### src/rtl/clint_timer_pkg.sv
// Shared address map for the SoC slaves plus small helpers used by the CLINT timer.
package clint_timer_pkg;

    localparam logic [31:0] BASERAM_BASE      = 32'h8000_0000;
    localparam logic [31:0] CLINT_BASE        = 32'h0200_0000;

    localparam logic [15:0] CLINT_MSIP        = 16'h0000;
    localparam logic [15:0] CLINT_MTIMECMP_LO = 16'h4000;
    localparam logic [15:0] CLINT_MTIMECMP_HI = 16'h4004;
    localparam logic [15:0] CLINT_MTIME_LO    = 16'hBFF8;
    localparam logic [15:0] CLINT_MTIME_HI    = 16'hBFFC;

    function automatic logic [31:0] byte_merge(input logic [31:0] old_dat,
                                               input logic [31:0] wr_dat,
                                               input logic [3:0]  sel);
        logic [31:0] res;
        res = old_dat;
        for (int i = 0; i < 4; i++) begin
            if (sel[i]) res[i*8 +: 8] = wr_dat[i*8 +: 8];
        end
        return res;
    endfunction

endpackage

### src/rtl/clint_timer_prescaler.sv
// Free-running divider: counts 0..DIV-1, tick_o high in the cycle it wraps.
// Combinational tick, so DIV=1 yields a tick every cycle; no backpressure.
module clint_prescaler #(
    parameter int DIV = 10
) (
    input  logic clk_i,
    input  logic rst_ni,
    output logic tick_o
);

    localparam int W = (DIV > 1) ? $clog2(DIV) : 1;

    logic [W-1:0] cnt_q;

    assign tick_o = (cnt_q == W'(DIV - 1));

    always_ff @(posedge clk_i or negedge rst_ni) begin
        if (!rst_ni) begin
            cnt_q <= '0;
        end else if (tick_o) begin
            cnt_q <= '0;
        end else begin
            cnt_q <= cnt_q + W'(1);
        end
    end

endmodule

### src/rtl/clint_timer.sv
// RISC-V CLINT (msip, mtime, mtimecmp) on a Wishbone slave; ack one cycle after accept.
// No stalls: a request is taken whenever ack is low, so back-to-back requests alternate.
module clint_timer
    import clint_timer_pkg::*;
#(
    parameter int CLK_FREQ  = 10_000_000,
    parameter int TICK_FREQ = 1_000_000
) (
    input  logic        clk_i,
    input  logic        rst_ni,
    input  logic        wb_cyc_i,
    input  logic        wb_stb_i,
    input  logic        wb_we_i,
    input  logic [31:0] wb_adr_i,
    input  logic [31:0] wb_dat_i,
    input  logic [3:0]  wb_sel_i,
    output logic        wb_ack_o,
    output logic [31:0] wb_dat_o,
    output logic        timer_irq_o,
    output logic        soft_irq_o
);

    localparam int TICK_DIV = CLK_FREQ / TICK_FREQ;

    logic        tick;
    logic        accept;
    logic        wr;
    logic [15:0] offset;
    logic        unused_adr;

    logic [63:0] mtime_q, mtime_d;
    logic [63:0] mtimecmp_q, mtimecmp_d;
    logic        msip_q;
    logic        ack_q;
    logic [31:0] rd_dat_q;
    logic [31:0] rdata;
    logic        irq_q;

    clint_prescaler #(.DIV(TICK_DIV)) u_prescaler (
        .clk_i  (clk_i),
        .rst_ni (rst_ni),
        .tick_o (tick)
    );

    assign accept     = wb_cyc_i && wb_stb_i && !ack_q;
    assign wr         = accept && wb_we_i;
    assign offset     = {wb_adr_i[15:2], 2'b00};
    assign unused_adr = ^{wb_adr_i[31:16], wb_adr_i[1:0]};

    // A software write to either mtime half takes priority and swallows that cycle's tick.
    always_comb begin
        mtime_d    = mtime_q;
        mtimecmp_d = mtimecmp_q;
        if (wr && offset == CLINT_MTIME_LO) begin
            mtime_d[31:0] = byte_merge(mtime_q[31:0], wb_dat_i, wb_sel_i);
        end else if (wr && offset == CLINT_MTIME_HI) begin
            mtime_d[63:32] = byte_merge(mtime_q[63:32], wb_dat_i, wb_sel_i);
        end else if (tick) begin
            mtime_d = mtime_q + 64'd1;
        end
        if (wr && offset == CLINT_MTIMECMP_LO) begin
            mtimecmp_d[31:0] = byte_merge(mtimecmp_q[31:0], wb_dat_i, wb_sel_i);
        end else if (wr && offset == CLINT_MTIMECMP_HI) begin
            mtimecmp_d[63:32] = byte_merge(mtimecmp_q[63:32], wb_dat_i, wb_sel_i);
        end
    end

    always_comb begin
        rdata = '0;
        case (offset)
            CLINT_MSIP:        rdata = {31'd0, msip_q};
            CLINT_MTIMECMP_LO: rdata = mtimecmp_q[31:0];
            CLINT_MTIMECMP_HI: rdata = mtimecmp_q[63:32];
            CLINT_MTIME_LO:    rdata = mtime_q[31:0];
            CLINT_MTIME_HI:    rdata = mtime_q[63:32];
            default:           rdata = '0;
        endcase
    end

    always_ff @(posedge clk_i or negedge rst_ni) begin
        if (!rst_ni) begin
            mtime_q    <= '0;
            mtimecmp_q <= '1;
            msip_q     <= 1'b0;
            ack_q      <= 1'b0;
            rd_dat_q   <= '0;
            irq_q      <= 1'b0;
        end else begin
            mtime_q    <= mtime_d;
            mtimecmp_q <= mtimecmp_d;
            if (wr && offset == CLINT_MSIP && wb_sel_i[0]) begin
                msip_q <= wb_dat_i[0];
            end
            ack_q    <= accept;
            // Only loaded on accept, so the bus reads zero whenever ack is low.
            rd_dat_q <= (accept && !wb_we_i) ? rdata : 32'd0;
            irq_q    <= (mtime_q >= mtimecmp_q);
        end
    end

    assign wb_ack_o    = ack_q;
    assign wb_dat_o    = rd_dat_q;
    assign timer_irq_o = irq_q;
    assign soft_irq_o  = msip_q;

endmodule
### config.mk
export PLATFORM = asap7
export DESIGN_NAME = clint_timer
export DESIGN_NICKNAME = d
export VERILOG_FILES = /design/src/rtl/clint_timer_pkg.sv /design/src/rtl/clint_timer_prescaler.sv /design/src/rtl/clint_timer.sv
export SDC_FILE = /design/constraint.sdc
export NUM_CORES = 1
export LEC_CHECK = 0
export ABC_CLOCK_PERIOD_IN_PS = 510
export BUFFER_PORTS_ARGS = -buffer_cell BUFx4_ASAP7_75t_R
export CORE_ASPECT_RATIO = 1.1
export CORE_MARGIN = 1.5
export CORE_UTILIZATION = 55
export CORNER = TC
export DETAILED_ROUTE_END_ITERATION = 10
export PLACE_DENSITY = 0.76
export SYNTH_ARGS = -nofsm -noshare
export SYNTH_HDL_FRONTEND = slang
export SYNTH_SLANG_ARGS = --single-unit
### constraint.sdc
# times in ps, capacitances in fF
create_clock -name clk_i -period 510 [get_ports clk_i]
set_clock_uncertainty 15 [all_clocks]
set_input_delay 25.5 -clock clk_i [delete_from_list [all_inputs] [get_ports clk_i]]
set_output_delay 25.5 -clock clk_i [all_outputs]
set_load 1 [all_outputs]
# == Word level (Yosys, flattened, before mapping) ==
# Cells that the tools add are included.
# totals
regBits,167
latchBits,0
mem_bits_rw,0
rom_bits,0
input_bits,73
word_cells,82
n_memories,0
# op_classes
n_addsub,2
multipliers,0
div_mod_pow,0
order_cmp,1
n_eq_ne,14
shift,0
mux,11
bitwise,2
n_reduce_logical,31
# ops
op,count
case mux 32 bit (5 select lines),1
2-to-1 mux 32 bit,4
adder 64 x 1 -> 64 bit (second input constant),1
>= comparator 64 bit,1
2-to-1 mux 64 bit,1
AND reduction 3 bit,12
2-to-1 mux 8 bit,4
equality test 14 x 13 -> 1 bit (second input constant),2
equality test 14 bit (second input constant),2
!= test 2 bit (second input constant),9
zero test 16 bit,1
logical AND 1 bit,10
AND reduction 2 bit,4
adder 4 x 1 -> 4 bit (second input constant),1
equality test 4 bit (second input constant),1
2-to-1 mux 4 bit,1
nonzero test 2 bit,2
zero test 1 bit,2
inverter 1 bit,2

# == Longest topological paths before layout ==
# Gate-level depths: netlist of the first run.
# logic_depth
depth_word,6
depth_mapped,11
ltp_nobuf,8

# == By module ==
# From an unflattened synthesis of the first run, not the netlist that was laid out.
# hier_totals
hier_cells,1258
hier_area_um2,165.264
# by_module_without_submodules
mod,n_inst,cells_per_inst,area_each_um2
clint_timer,1,1240,162.523
clint_prescaler,1,18,2.741

# == Least setup slack after synthesis of the first run ==
# Ideal clock, no wire load.
# synth_path
kind,register to register
startpoint,reg mtime_q[0]
endpoint,reg mtime_q[59]
setup_ps,27.1
arrival_time_ps,426.6
required_time_ps,467.9
setup_slack_ps,41.3
path_stages_with_launch,10
path_buffers,1
path_cell_list,DFFASRHQNx1 -> BUFx6f -> OR5x1 -> OR4x1 -> OR3x1 -> OR3x1 -> OR4x2 -> OR5x1 -> AO21x1 -> AOI22x1
# synth_between
elab_chain_len,3
# synth_rtl
item,line,source
from (decl),clint_timer.sv:31,"logic [63:0] mtime_q, mtime_d;"
from (signal assigned),clint_timer.sv:89,mtime_q <= mtime_d;
adder 64 x 1 -> 64 bit,clint_timer.sv:59,mtime_d = mtime_q + 64'd1;
2-to-1 mux 64 bit,clint_timer.sv:58,end else if (tick) begin
2-to-1 mux 32 bit,clint_timer.sv:56,end else if (wr && offset == CLINT_MTIME_HI) begin
# Every way passes these cells. The select of a mux whose other input is x is not followed.
# A chain may end at the register's enable or synchronous reset.

# == Final worst setup path of the first run ==
# layout_path
startpoint,reg mtime_q[2]
endpoint,reg mtime_q[53]
# The elaborated chain is that of the path after synthesis.

==> results of run 1 <==
[cell type report]
| class | count | area, sq um | share of cell area |
|---|---|---|---|
| multi-input combinational | 847 | 89.3 | 0.449 |
| sequential | 167 | 63.3 | 0.318 |
| timing repair buffer | 280 | 23.8 | 0.120 |
| tie | 167 | 7.30 | 0.0367 |
| inverter | 145 | 6.34 | 0.0319 |
| clock buffer | 20 | 3.85 | 0.0193 |
| tap | 132 | 3.85 | 0.0193 |
| clock inverter | 12 | 1.33 | 0.00667 |
[sequential cells by signal (all words and copies together), names as in the netlist]
signal,cells
mtimecmp_q,64
u_prescaler.cnt_q,4
soft_irq_o,1
mtime_q,64
timer_irq_o,1
wb_dat_o,32
wb_ack_o,1
[stage by stage]
| stage | hold WS, ps | worst slack [ps] | cell area, sq um |
|---|---|---|---|
| after floorplan | -16.2 | 41.3 | 173 |
| after CTS | 1.00 | 30.0 | 199 |
| after detailed placement | 20.6 | 34.6 | 183 |
| after global placement | 20.6 | 37.9 | 183 |
| after global routing | 0.842 | 15.0 | 199 |
| final | 0.315 | 23.1 | 199 |
[critical path, delay by kind of cell (launching register included)]
family | cells | cell delay, ps
AND/OR/NAND/NOR | 6 | 279
flip-flops | 1 | 76
AO/OA/AOI/OAI | 2 | 41
buffers and inverters | 2 | 53
[power by group through the flow]
stage                     clock network, mW  registers (mW)  logic, mW
after detailed placement                  0           0.266     0.0458
after CTS                             0.330           0.259     0.0607
after floorplan                           0           0.266     0.0178
after global placement                    0           0.266     0.0458
after global routing                  0.343           0.258     0.0652
final                                 0.330           0.259     0.0616
[routing by layer]
metal	GRT usage	vias up	wire length, um
M2	0.275	7511	1360
M1	-	5009	-
M7	0	-	0
M5	0.0213	4	75
M4	0.0355	86	594
M3	0.252	1131	2130
M6	0	0	1
[cell families after synthesis]
| kind of cell | after synthesis |
|---|---|
| other | 1 |
| flip-flops | 167 |
| XOR/XNOR | 33 |
| AND/OR/NAND/NOR | 330 |
| buffers and inverters | 233 |
| AO/OA/AOI/OAI | 475 |
| adder cells (fa/ha/maj) | 9 |
[worst max path at each step]
stage,endpoint,slack (ps),depth (start not counted),startpoint
after detailed placement,mtime_q[59],35,8,mtime_q[2]
after global placement,mtime_q[59],38,8,mtime_q[2]
after global routing,mtime_q[53],15,10,mtime_q[2]
final,mtime_q[53],23,10,mtime_q[2]
after floorplan,mtime_q[59],41,9,mtime_q[0]
after CTS,mtime_q[53],30,10,mtime_q[2]
[Yosys cell counts (all sizes together), types with 7 or more instances]
library cell	n	area, sq um
OA211	59	6.88
INV	145	6.34
AOI22	31	4.52
AO22	31	4.07
DFFASRHQN	167	63.3
OAI22	24	3.50
BUF	88	6.50
AO21	120	10.5
OR4	29	2.97
OA21	126	12.9
AND3	27	2.36
OAI21	33	3.85
OR3	66	5.77
MAJ	9	1.18
AND2	18	1.57
XOR2	7	1.12
OR5	13	1.52
AO32	14	1.63
AOI21	20	2.33
XNOR2	26	4.17
NOR2	28	2.45
OR2	27	2.36
AND4	9	0.919
NAND2	111	9.71
==> key figures, run 1 <==
Cells and area
  – Most frequent cells in the layout: 167 x DFFASRHQNx1, 167 x TIEHIx1, 155 x BUFx2, 145 x INVx1, 126 x OA21x2
  – Diode count: 0
  – Area Overhead vs Synth: 20.3%
  – Final nets: about 1700
  – Fin cells: roughly 1800
  – Core Util, Final: 0.676
  – Share of cells above drive strength 1: 0.362
  – Filler instances: 1611

Route
  – Post-route ant nets: 0
  – WL/cell: 2.35 um
  – Iter 0 DRT Violations: between 300 and 400
  – Via density: between 7 and 8
  – Router iterations before antenna repair: 4
  – Drt drc: 0
  – Routed wire length: between 4000 and 5000 um
  – Via count: roughly 14000

Yosys
  – Post-Syn Area: ~170 sq um
  – Adder-cell share of the synthesized area: 0.00714
  – XOR/XNOR Fraction of Synth Area: 0.0320
  – Register area share after synthesis: 0.383
  – Simple-Gate Fraction of Synth Area: 0.181
  – Synth warnings: 1
  – Count of cell types in the netlist: 34
  – Syn_area_per_cell: 0.133 sq um
  – Seq cells post-synth: 167
  – Post-synth top flop: DFFASRHQNx1
  – Ys async rst share: 1.00
  – Combinational family with the most area after synthesis: compound AO/OA/AOI/OAI gates
  – Cell count after synthesis: between 1000 and 1500
  – Post-synthesis compound-gate area fraction: 0.320

STA
  – Slew Limit Fails: 0
  – Final period util: 0.955
  – Unrepaired setup endpoints after global routing: false
  – Fin. Hold Viols: 0
  – Min Tclk post-route: about 490 ps
  – Max Freq: ~2 GHz
  – Tightest Pin Transition: 247 ps
  – Setup_tns: 0 ps
  – Worst slew margin: 0.230
  – Final setup viols: 0

Worst hold path
  – Min-delay worst type: in2reg
  – Min-Delay Endpoint: mtime_q[34]
  – Worst hold stages: 5
  – Hold path start: wb_adr_i[2]

Setup path
  – Critical path's slowest cell: DFFASRHQNx1
  – CP Max Fanout: 10
  – FF-to-FF path depth: 10
  – WP data required: about 560 ps
  – Reg2reg start: mtime_q[2]
  – Crit Path Class: reg2reg
  – CP arrival: about 540 ps
  – Reg2reg end: mtime_q[53]
  – Crit start category: flop
  – Crit path capture type: flop
  – R2r setup slk: between 20 and 25 ps
  – Most common cell on crit path: OR4x1
  – CP peak stage delay: between 70 and 80 ps
  – Crit path cell chain: OR5x1, OR4x1, OR3x1, BUFx3, OR2x2, OR4x1, OR4x1, AO21x1, AOI22x1, BUFx2

CTS
  – Root Buffer: BUFx4
  – Post-CTS resize count: 0
  – # hold bufs at CTS: about 150
  – Bufs on Longest Clock Path: 2
  – CTS tree: built
  – Clk sinks: 167
  – Clk slew on worst S/H paths: between 15 and 20 ps
  – Post-CTS repair timing setup buffer count: 0
  – Clk Latency, worst-skew pair: about 90 ps
  – CTS H-tree depth: 4
  – TritonCTS Buffers: 17

Global routing
  – Global route overflow: 0
  – Largest net degree at the start of global routing: 74
  – Vias in the first global route: between 10000 and 15000
  – Tot GR Track Use: 0.120
  – First-pass GRT wire length: 6490 um

Pwr
  – Internal: around 450 uW
  – Total power: between 600 and 700 uW
  – Clk pwr share: 0.507
  – Combinational Power Share: 0.095
  – P_leak: approximately 190 nW
  – VDD IR max: between 2000 and 2500 uV
  – Pwr Density: approximately 3300 nW/um^2
  – Sequential power share: 0.398
  – Switching Fraction: 0.306
  – Sw Pwr: approximately 200 uW

Die
  – Die X: about 20 um
  – Initial core utilization: 0.562
  – Die Ht: between 20 and 25 um
  – IO Pins: approximately 110
  – Die Area: approximately 410 sq um
  – Floorplan core area: 294 sq um
  – FP Rows: 66

Place
  – Gp weighted congestion: ~0.6
  – Post-DP HPWL: between 2000 and 3000 um
  – IO buf count: 89
  – Placed insts: about 1600

Run status
  – Run status: finished, final reports clean

Run
  – Max-cap violations: 0
Power figures use the tool's default switching activity.
==> inputs of run 2 (changes only) <==
RECOVER_POWER = 100   (was default)
==> run 2 against run 1 <==
Worst hold slack worse by 0.059 ps. Combinational power down 0.8%. Critical path type unchanged. Register-to-register slack got worse by 3 ps. Core utilization fell by 0.059 points. Worst setup slack worse by 3.4 ps. Die area is the same. Global-route usage unchanged. Largest cell class unchanged.
==> key figures, run 2 (synthesis gave the netlist of run 1 again) <==
Global routing
  – Global route overflow: 0
  – Largest net degree at the start of global routing: 74
  – Tot GR Track Use: 0.120
  – First-pass GRT wire length: ~6500 um
  – Vias in the first global route: 12500

Die
  – FP Rows: 66
  – Initial core utilization: 0.562
  – IO Pins: between 100 and 150
  – Die Ht: 21.2 um
  – Floorplan core area: between 200 and 300 sq um
  – Die Area: just over 400 sq um
  – Die X: approximately 20 um

Place
  – Gp weighted congestion: 0.618
  – Placed insts: 1584
  – Post-DP HPWL: 2930 um
  – Place WS: around 35 ps
  – Placed Area: approximately 180 sq um
  – IO buf count: just under 90

CTS
  – CTS tree: built
  – Root Buffer: BUFx4
  – Bufs on Longest Clock Path: 2
  – Clk slew on worst S/H paths: roughly 18 ps
  – Clk Latency, worst-skew pair: ~88 ps
  – Clk sinks: between 150 and 200
  – Post-CTS resize count: 0
  – TritonCTS Buffers: 17
  – CTS H-tree depth: 4

Route
  – Via count: approximately 14000
  – Via density: around 7.7
  – WL/cell: 2.35 um
  – Routed wire length: between 4000 and 5000 um
  – Drt drc: 0
  – Router iterations before antenna repair: 4
  – Iter 0 DRT Violations: roughly 350
  – Post-route ant nets: 0

STA
  – Unrepaired setup endpoints after global routing: false
  – Worst slew margin: 0.00720
  – Final period util: 0.961
  – Setup_tns: 0 ps
  – Slew Limit Fails: 0
  – Final setup viols: 0
  – Hold Worst Slack: roughly 0.26 ps
  – Fin. Hold Viols: 0
  – Max Freq: between 2 and 2.5 GHz
  – Min Tclk post-route: between 400 and 500 ps
  – Tightest Pin Transition: 318 ps
  – PnR worst setup slack: 19.7 ps

Pwr
  – Sequential power share: 0.398
  – Sw Pwr: ~200 uW
  – Switching Fraction: 0.307
  – VDD IR max: 1990 uV
  – Internal: around 450 uW
  – Pwr Density: approximately 3300 nW/um^2
  – Clk pwr share: 0.508
  – Total power: around 650 uW
  – P_leak: 188 nW
  – Combinational Power Share: 0.094

Setup path
  – WP data required: roughly 560 ps
  – Crit start category: flop
  – CP arrival: around 540 ps
  – Crit Path Class: reg2reg
  – CP Max Fanout: 10
  – Crit path capture type: flop
  – R2r setup slk: 20 ps

Cells and area
  – Share of cells above drive strength 1: 0.361
  – Fin cells: between 1500 and 2000
  – Final design area excluding fillers: a little under 200 sq um
  – Most frequent cells in the layout: 167 x DFFASRHQNx1, 167 x TIEHIx1, 161 x BUFx2, 145 x INVx1, 126 x OA21x2
  – Final nets: between 1500 and 2000
  – Area Overhead vs Synth: 20.2%
  – Core Util, Final: 0.675
  – Diode count: 0

Run
  – Max-cap violations: 0

Worst hold path
  – Min-delay worst type: in2reg

Run status
  – Run status: finished, final reports clean
run 2: cell types whose count changed in the layout (fill, tap and decap cells not counted):
| cell | before | now |
|---|---|---|
| BUFx6f | 4 | 3 |
| BUFx3 | 33 | 28 |
| OR4x1 | 28 | 29 |
| BUFx2 | 155 | 161 |
| BUFx5 | 1 | 0 |
| OR4x2 | 1 | 0 |
| BUFx4 | 89 | 90 |
run 2: final cells by class:
type	instances	area, sq um
clock buffers	20	3.85
clock inverters	12	1.33
fillers	1616	95.6
inverters	145	6.34
multi-input cells	847	89.3
flip-flops and latches	167	63.3
well taps	132	3.85
tie cells	167	7.30
repair buffers	280	23.6
run 2: final timing paths:
path,endpoint,cells after the start,from
worst min-delay path,mtime_q[34],5,wb_adr_i[2]
max in group asynchronous,mtimecmp_q[9],6,rst_ni
worst min register to register,mtime_q[10],1,mtime_q[10]
min in group asynchronous,wb_dat_o[29],5,rst_ni
worst max-delay path,mtime_q[53],10,mtime_q[2]
worst max register to register,mtime_q[53],10,mtime_q[2]
run 2: power groups by stage:
stage               combinational [mW]  clock [mW]  sequential, mW
global placement                0.0458           0           0.266
finish                          0.0611       0.330           0.259
detailed placement              0.0458           0           0.266
CTS                             0.0607       0.330           0.259
floorplan                       0.0178           0           0.266
global route                    0.0648       0.343           0.258
run 2: critical path, stage by stage, from the launching register on:
cell and delay, ps:
DFFASRHQNx1 76, OR5x1 57, OR4x1 60, OR3x1 42, BUFx2 33, OR2x2 32
OR4x1 44, OR4x1 44, AO21x1 25, AOI22x1 15, BUFx2 23
run 2: repair_timing:
action / CTS / global route
setup buffers: 0 / 0
hold buffers: 154 / 0
hold endpoints to repair: 214 / 0
run 2: routing by layer:
layer  global-route usage  share of wire  vias up  routed length, um
M1                      -              -     5009                  -
M2                  0.275           0.33     7501               1370
M3                  0.252           0.51     1090               2130
M4                 0.0355           0.14       85                583
M5                 0.0213          0.019        2                 80
M6                      0              0        0                  0
M7                      0              0        -                  0
==> inputs of run 3 (changes only) <==
CTS_BUF_LIST = BUFx4_ASAP7_75t_R   (was default)
==> run 3 against run 2 <==
Worst hold slack improved by 3.7 ps. Combinational power decreased by 1%. Clock power decreased by 31%. Die area unchanged. Sequential share of layout area increased by 0.38 points. Global-route usage decreased by 0.074 points. Cell count decreased by 0.34%. Count of clock-buffer cells in the layout decreased by 2. Critical endpoint is now mtime_q[44].
==> key figures, run 3 (synthesis gave the netlist of run 1 again) <==
Run status
  – Run status: finished, final reports clean

Die
  – IO Pins: 108
  – FP Rows: 66
  – Initial core utilization: 0.562
  – Die X: 19.5 um
  – Die Ht: ~21 um
  – Floorplan core area: between 200 and 300 sq um
  – Die Area: between 400 and 500 sq um

CTS
  – CTS H-tree depth: 4
  – Bufs on Longest Clock Path: 2
  – Clk sinks: approximately 170
  – Clk Latency, worst-skew pair: between 80 and 90 ps
  – TritonCTS Buffers: 17
  – Root Buffer: BUFx4
  – CTS tree: built
  – Post-CTS repair timing setup buffer count: 0
  – Post-CTS resize count: 0
  – Clk slew on worst S/H paths: ~30 ps
  – # hold bufs at CTS: between 100 and 150

Place
  – Gp weighted congestion: around 0.6
  – IO buf count: 89
  – Post-DP HPWL: 2930 um

Pwr
  – P_leak: around 180 nW
  – VDD IR max: 1570 uV
  – Total power: 546 uW
  – Pwr Density: 2780 nW/um^2

Route
  – Iter 0 DRT Violations: roughly 300
  – Routed wire length: between 4000 and 5000 um
  – Post-route ant nets: 0
  – WL/cell: between 2 and 2.5 um
  – Via count: 13800
  – Via density: 7.83
  – Drt drc: 0
  – Router iterations before antenna repair: 4

STA
  – Final period util: 0.963
  – Final setup viols: 0
  – Worst slew margin: 0.0128
  – Max Freq: 2.04 GHz
  – Min Tclk post-route: about 490 ps
  – Unrepaired setup endpoints after global routing: false
  – Slew Limit Fails: 0
  – Setup_tns: 0 ps
  – Tightest Pin Transition: between 300 and 400 ps
  – Fin. Hold Viols: 0

Cells and area
  – Area Overhead vs Synth: 18.8%
  – Core Util, Final: 0.667
  – Most frequent cells in the layout: 167 x DFFASRHQNx1, 167 x TIEHIx1, 155 x BUFx2, 145 x INVx1, 126 x OA21x2
  – Share of cells above drive strength 1: 0.359
  – Final nets: approximately 1700
  – Diode count: 0

Worst hold path
  – Worst hold stages: 5
  – Min-delay worst type: in2reg

Setup path
  – WP data required: between 500 and 600 ps
  – Crit start category: flop
  – Crit Path Class: reg2reg
  – FF-to-FF path depth: 9
  – CP arrival: 538 ps
  – CP Max Fanout: 10
  – Crit path capture type: flop

Global routing
  – Global route overflow: 0
  – Largest net degree at the start of global routing: 74
  – First-pass GRT wire length: 6460 um
  – Tot GR Track Use: 0.119
  – Vias in the first global route: 12400

Run
  – Max-cap violations: 0
-- run 3: path summary, 6_finish.rpt --
path | from | endpoint | slack [ps]
min reg2reg | mtime_q[10] | mtime_q[10] | 47
max reg2reg | mtime_q[2] | mtime_q[44] | 19
max | mtime_q[2] | mtime_q[44] | 19
max in group asynchronous | rst_ni | mtimecmp_q[9] | 261
min in group asynchronous | rst_ni | wb_dat_o[29] | 38
min | wb_dat_i[23] | mtimecmp_q[55] | 4
-- run 3: per-stage QoR --
step / setup slack [ps] / cells / hold slack (ps) / cell area [sq um]
2_1_floorplan: 41.3 / 1414 / -16.2 / 173
3_3_place_gp: 37.9 / 1584 / 20.6 / 183
3_5_place_dp: 34.6 / 1584 / 20.6 / 183
4_1_cts: 28.5 / 1760 / 0.109 / 196
5_1_grt: 8.08 / 1764 / 1.06 / 197
6_report: 18.7 / 1764 / 3.96 / 197
-- run 3: cell type report --
class	count	area, sq um
multi-input cells	847	89.3
inverters	145	6.34
well taps	132	3.85
tie cells	167	7.30
fillers	1624	97.9
clock buffers	18	1.84
clock inverters	14	1.44
flip-flops and latches	167	63.3
repair buffers	274	23.2
-- run 3: critical path, cell delays in order, from the launching register on --
cell and delay, ps:
DFFASRHQNx1 79, OR5x1 58, OR4x1 61, OR3x1 42
BUFx2 34, OR4x1 60, OR3x1 48, NOR2x1 19
AO32x1 30, AO22x1 24
-- run 3: routing by layer --
metal | up-vias | GRT usage | routed length [um]
M1 | 4997 | - | -
M4 | 89 | 0.0331 | 583
M2 | 7622 | 0.276 | 1370
M5 | 2 | 0.0200 | 79
M3 | 1096 | 0.250 | 2130
M6 | 0 | 0 | 0
M7 | - | 0 | 0
-- run 3: power breakdown --
group	switching [mW]	leakage [nW]	total [mW]	internal (mW)
registers	0.000141	28.0	0.257	0.257
logic	0.0369	152	0.0605	0.0235
clock network	0.152	3.60	0.229	0.0769
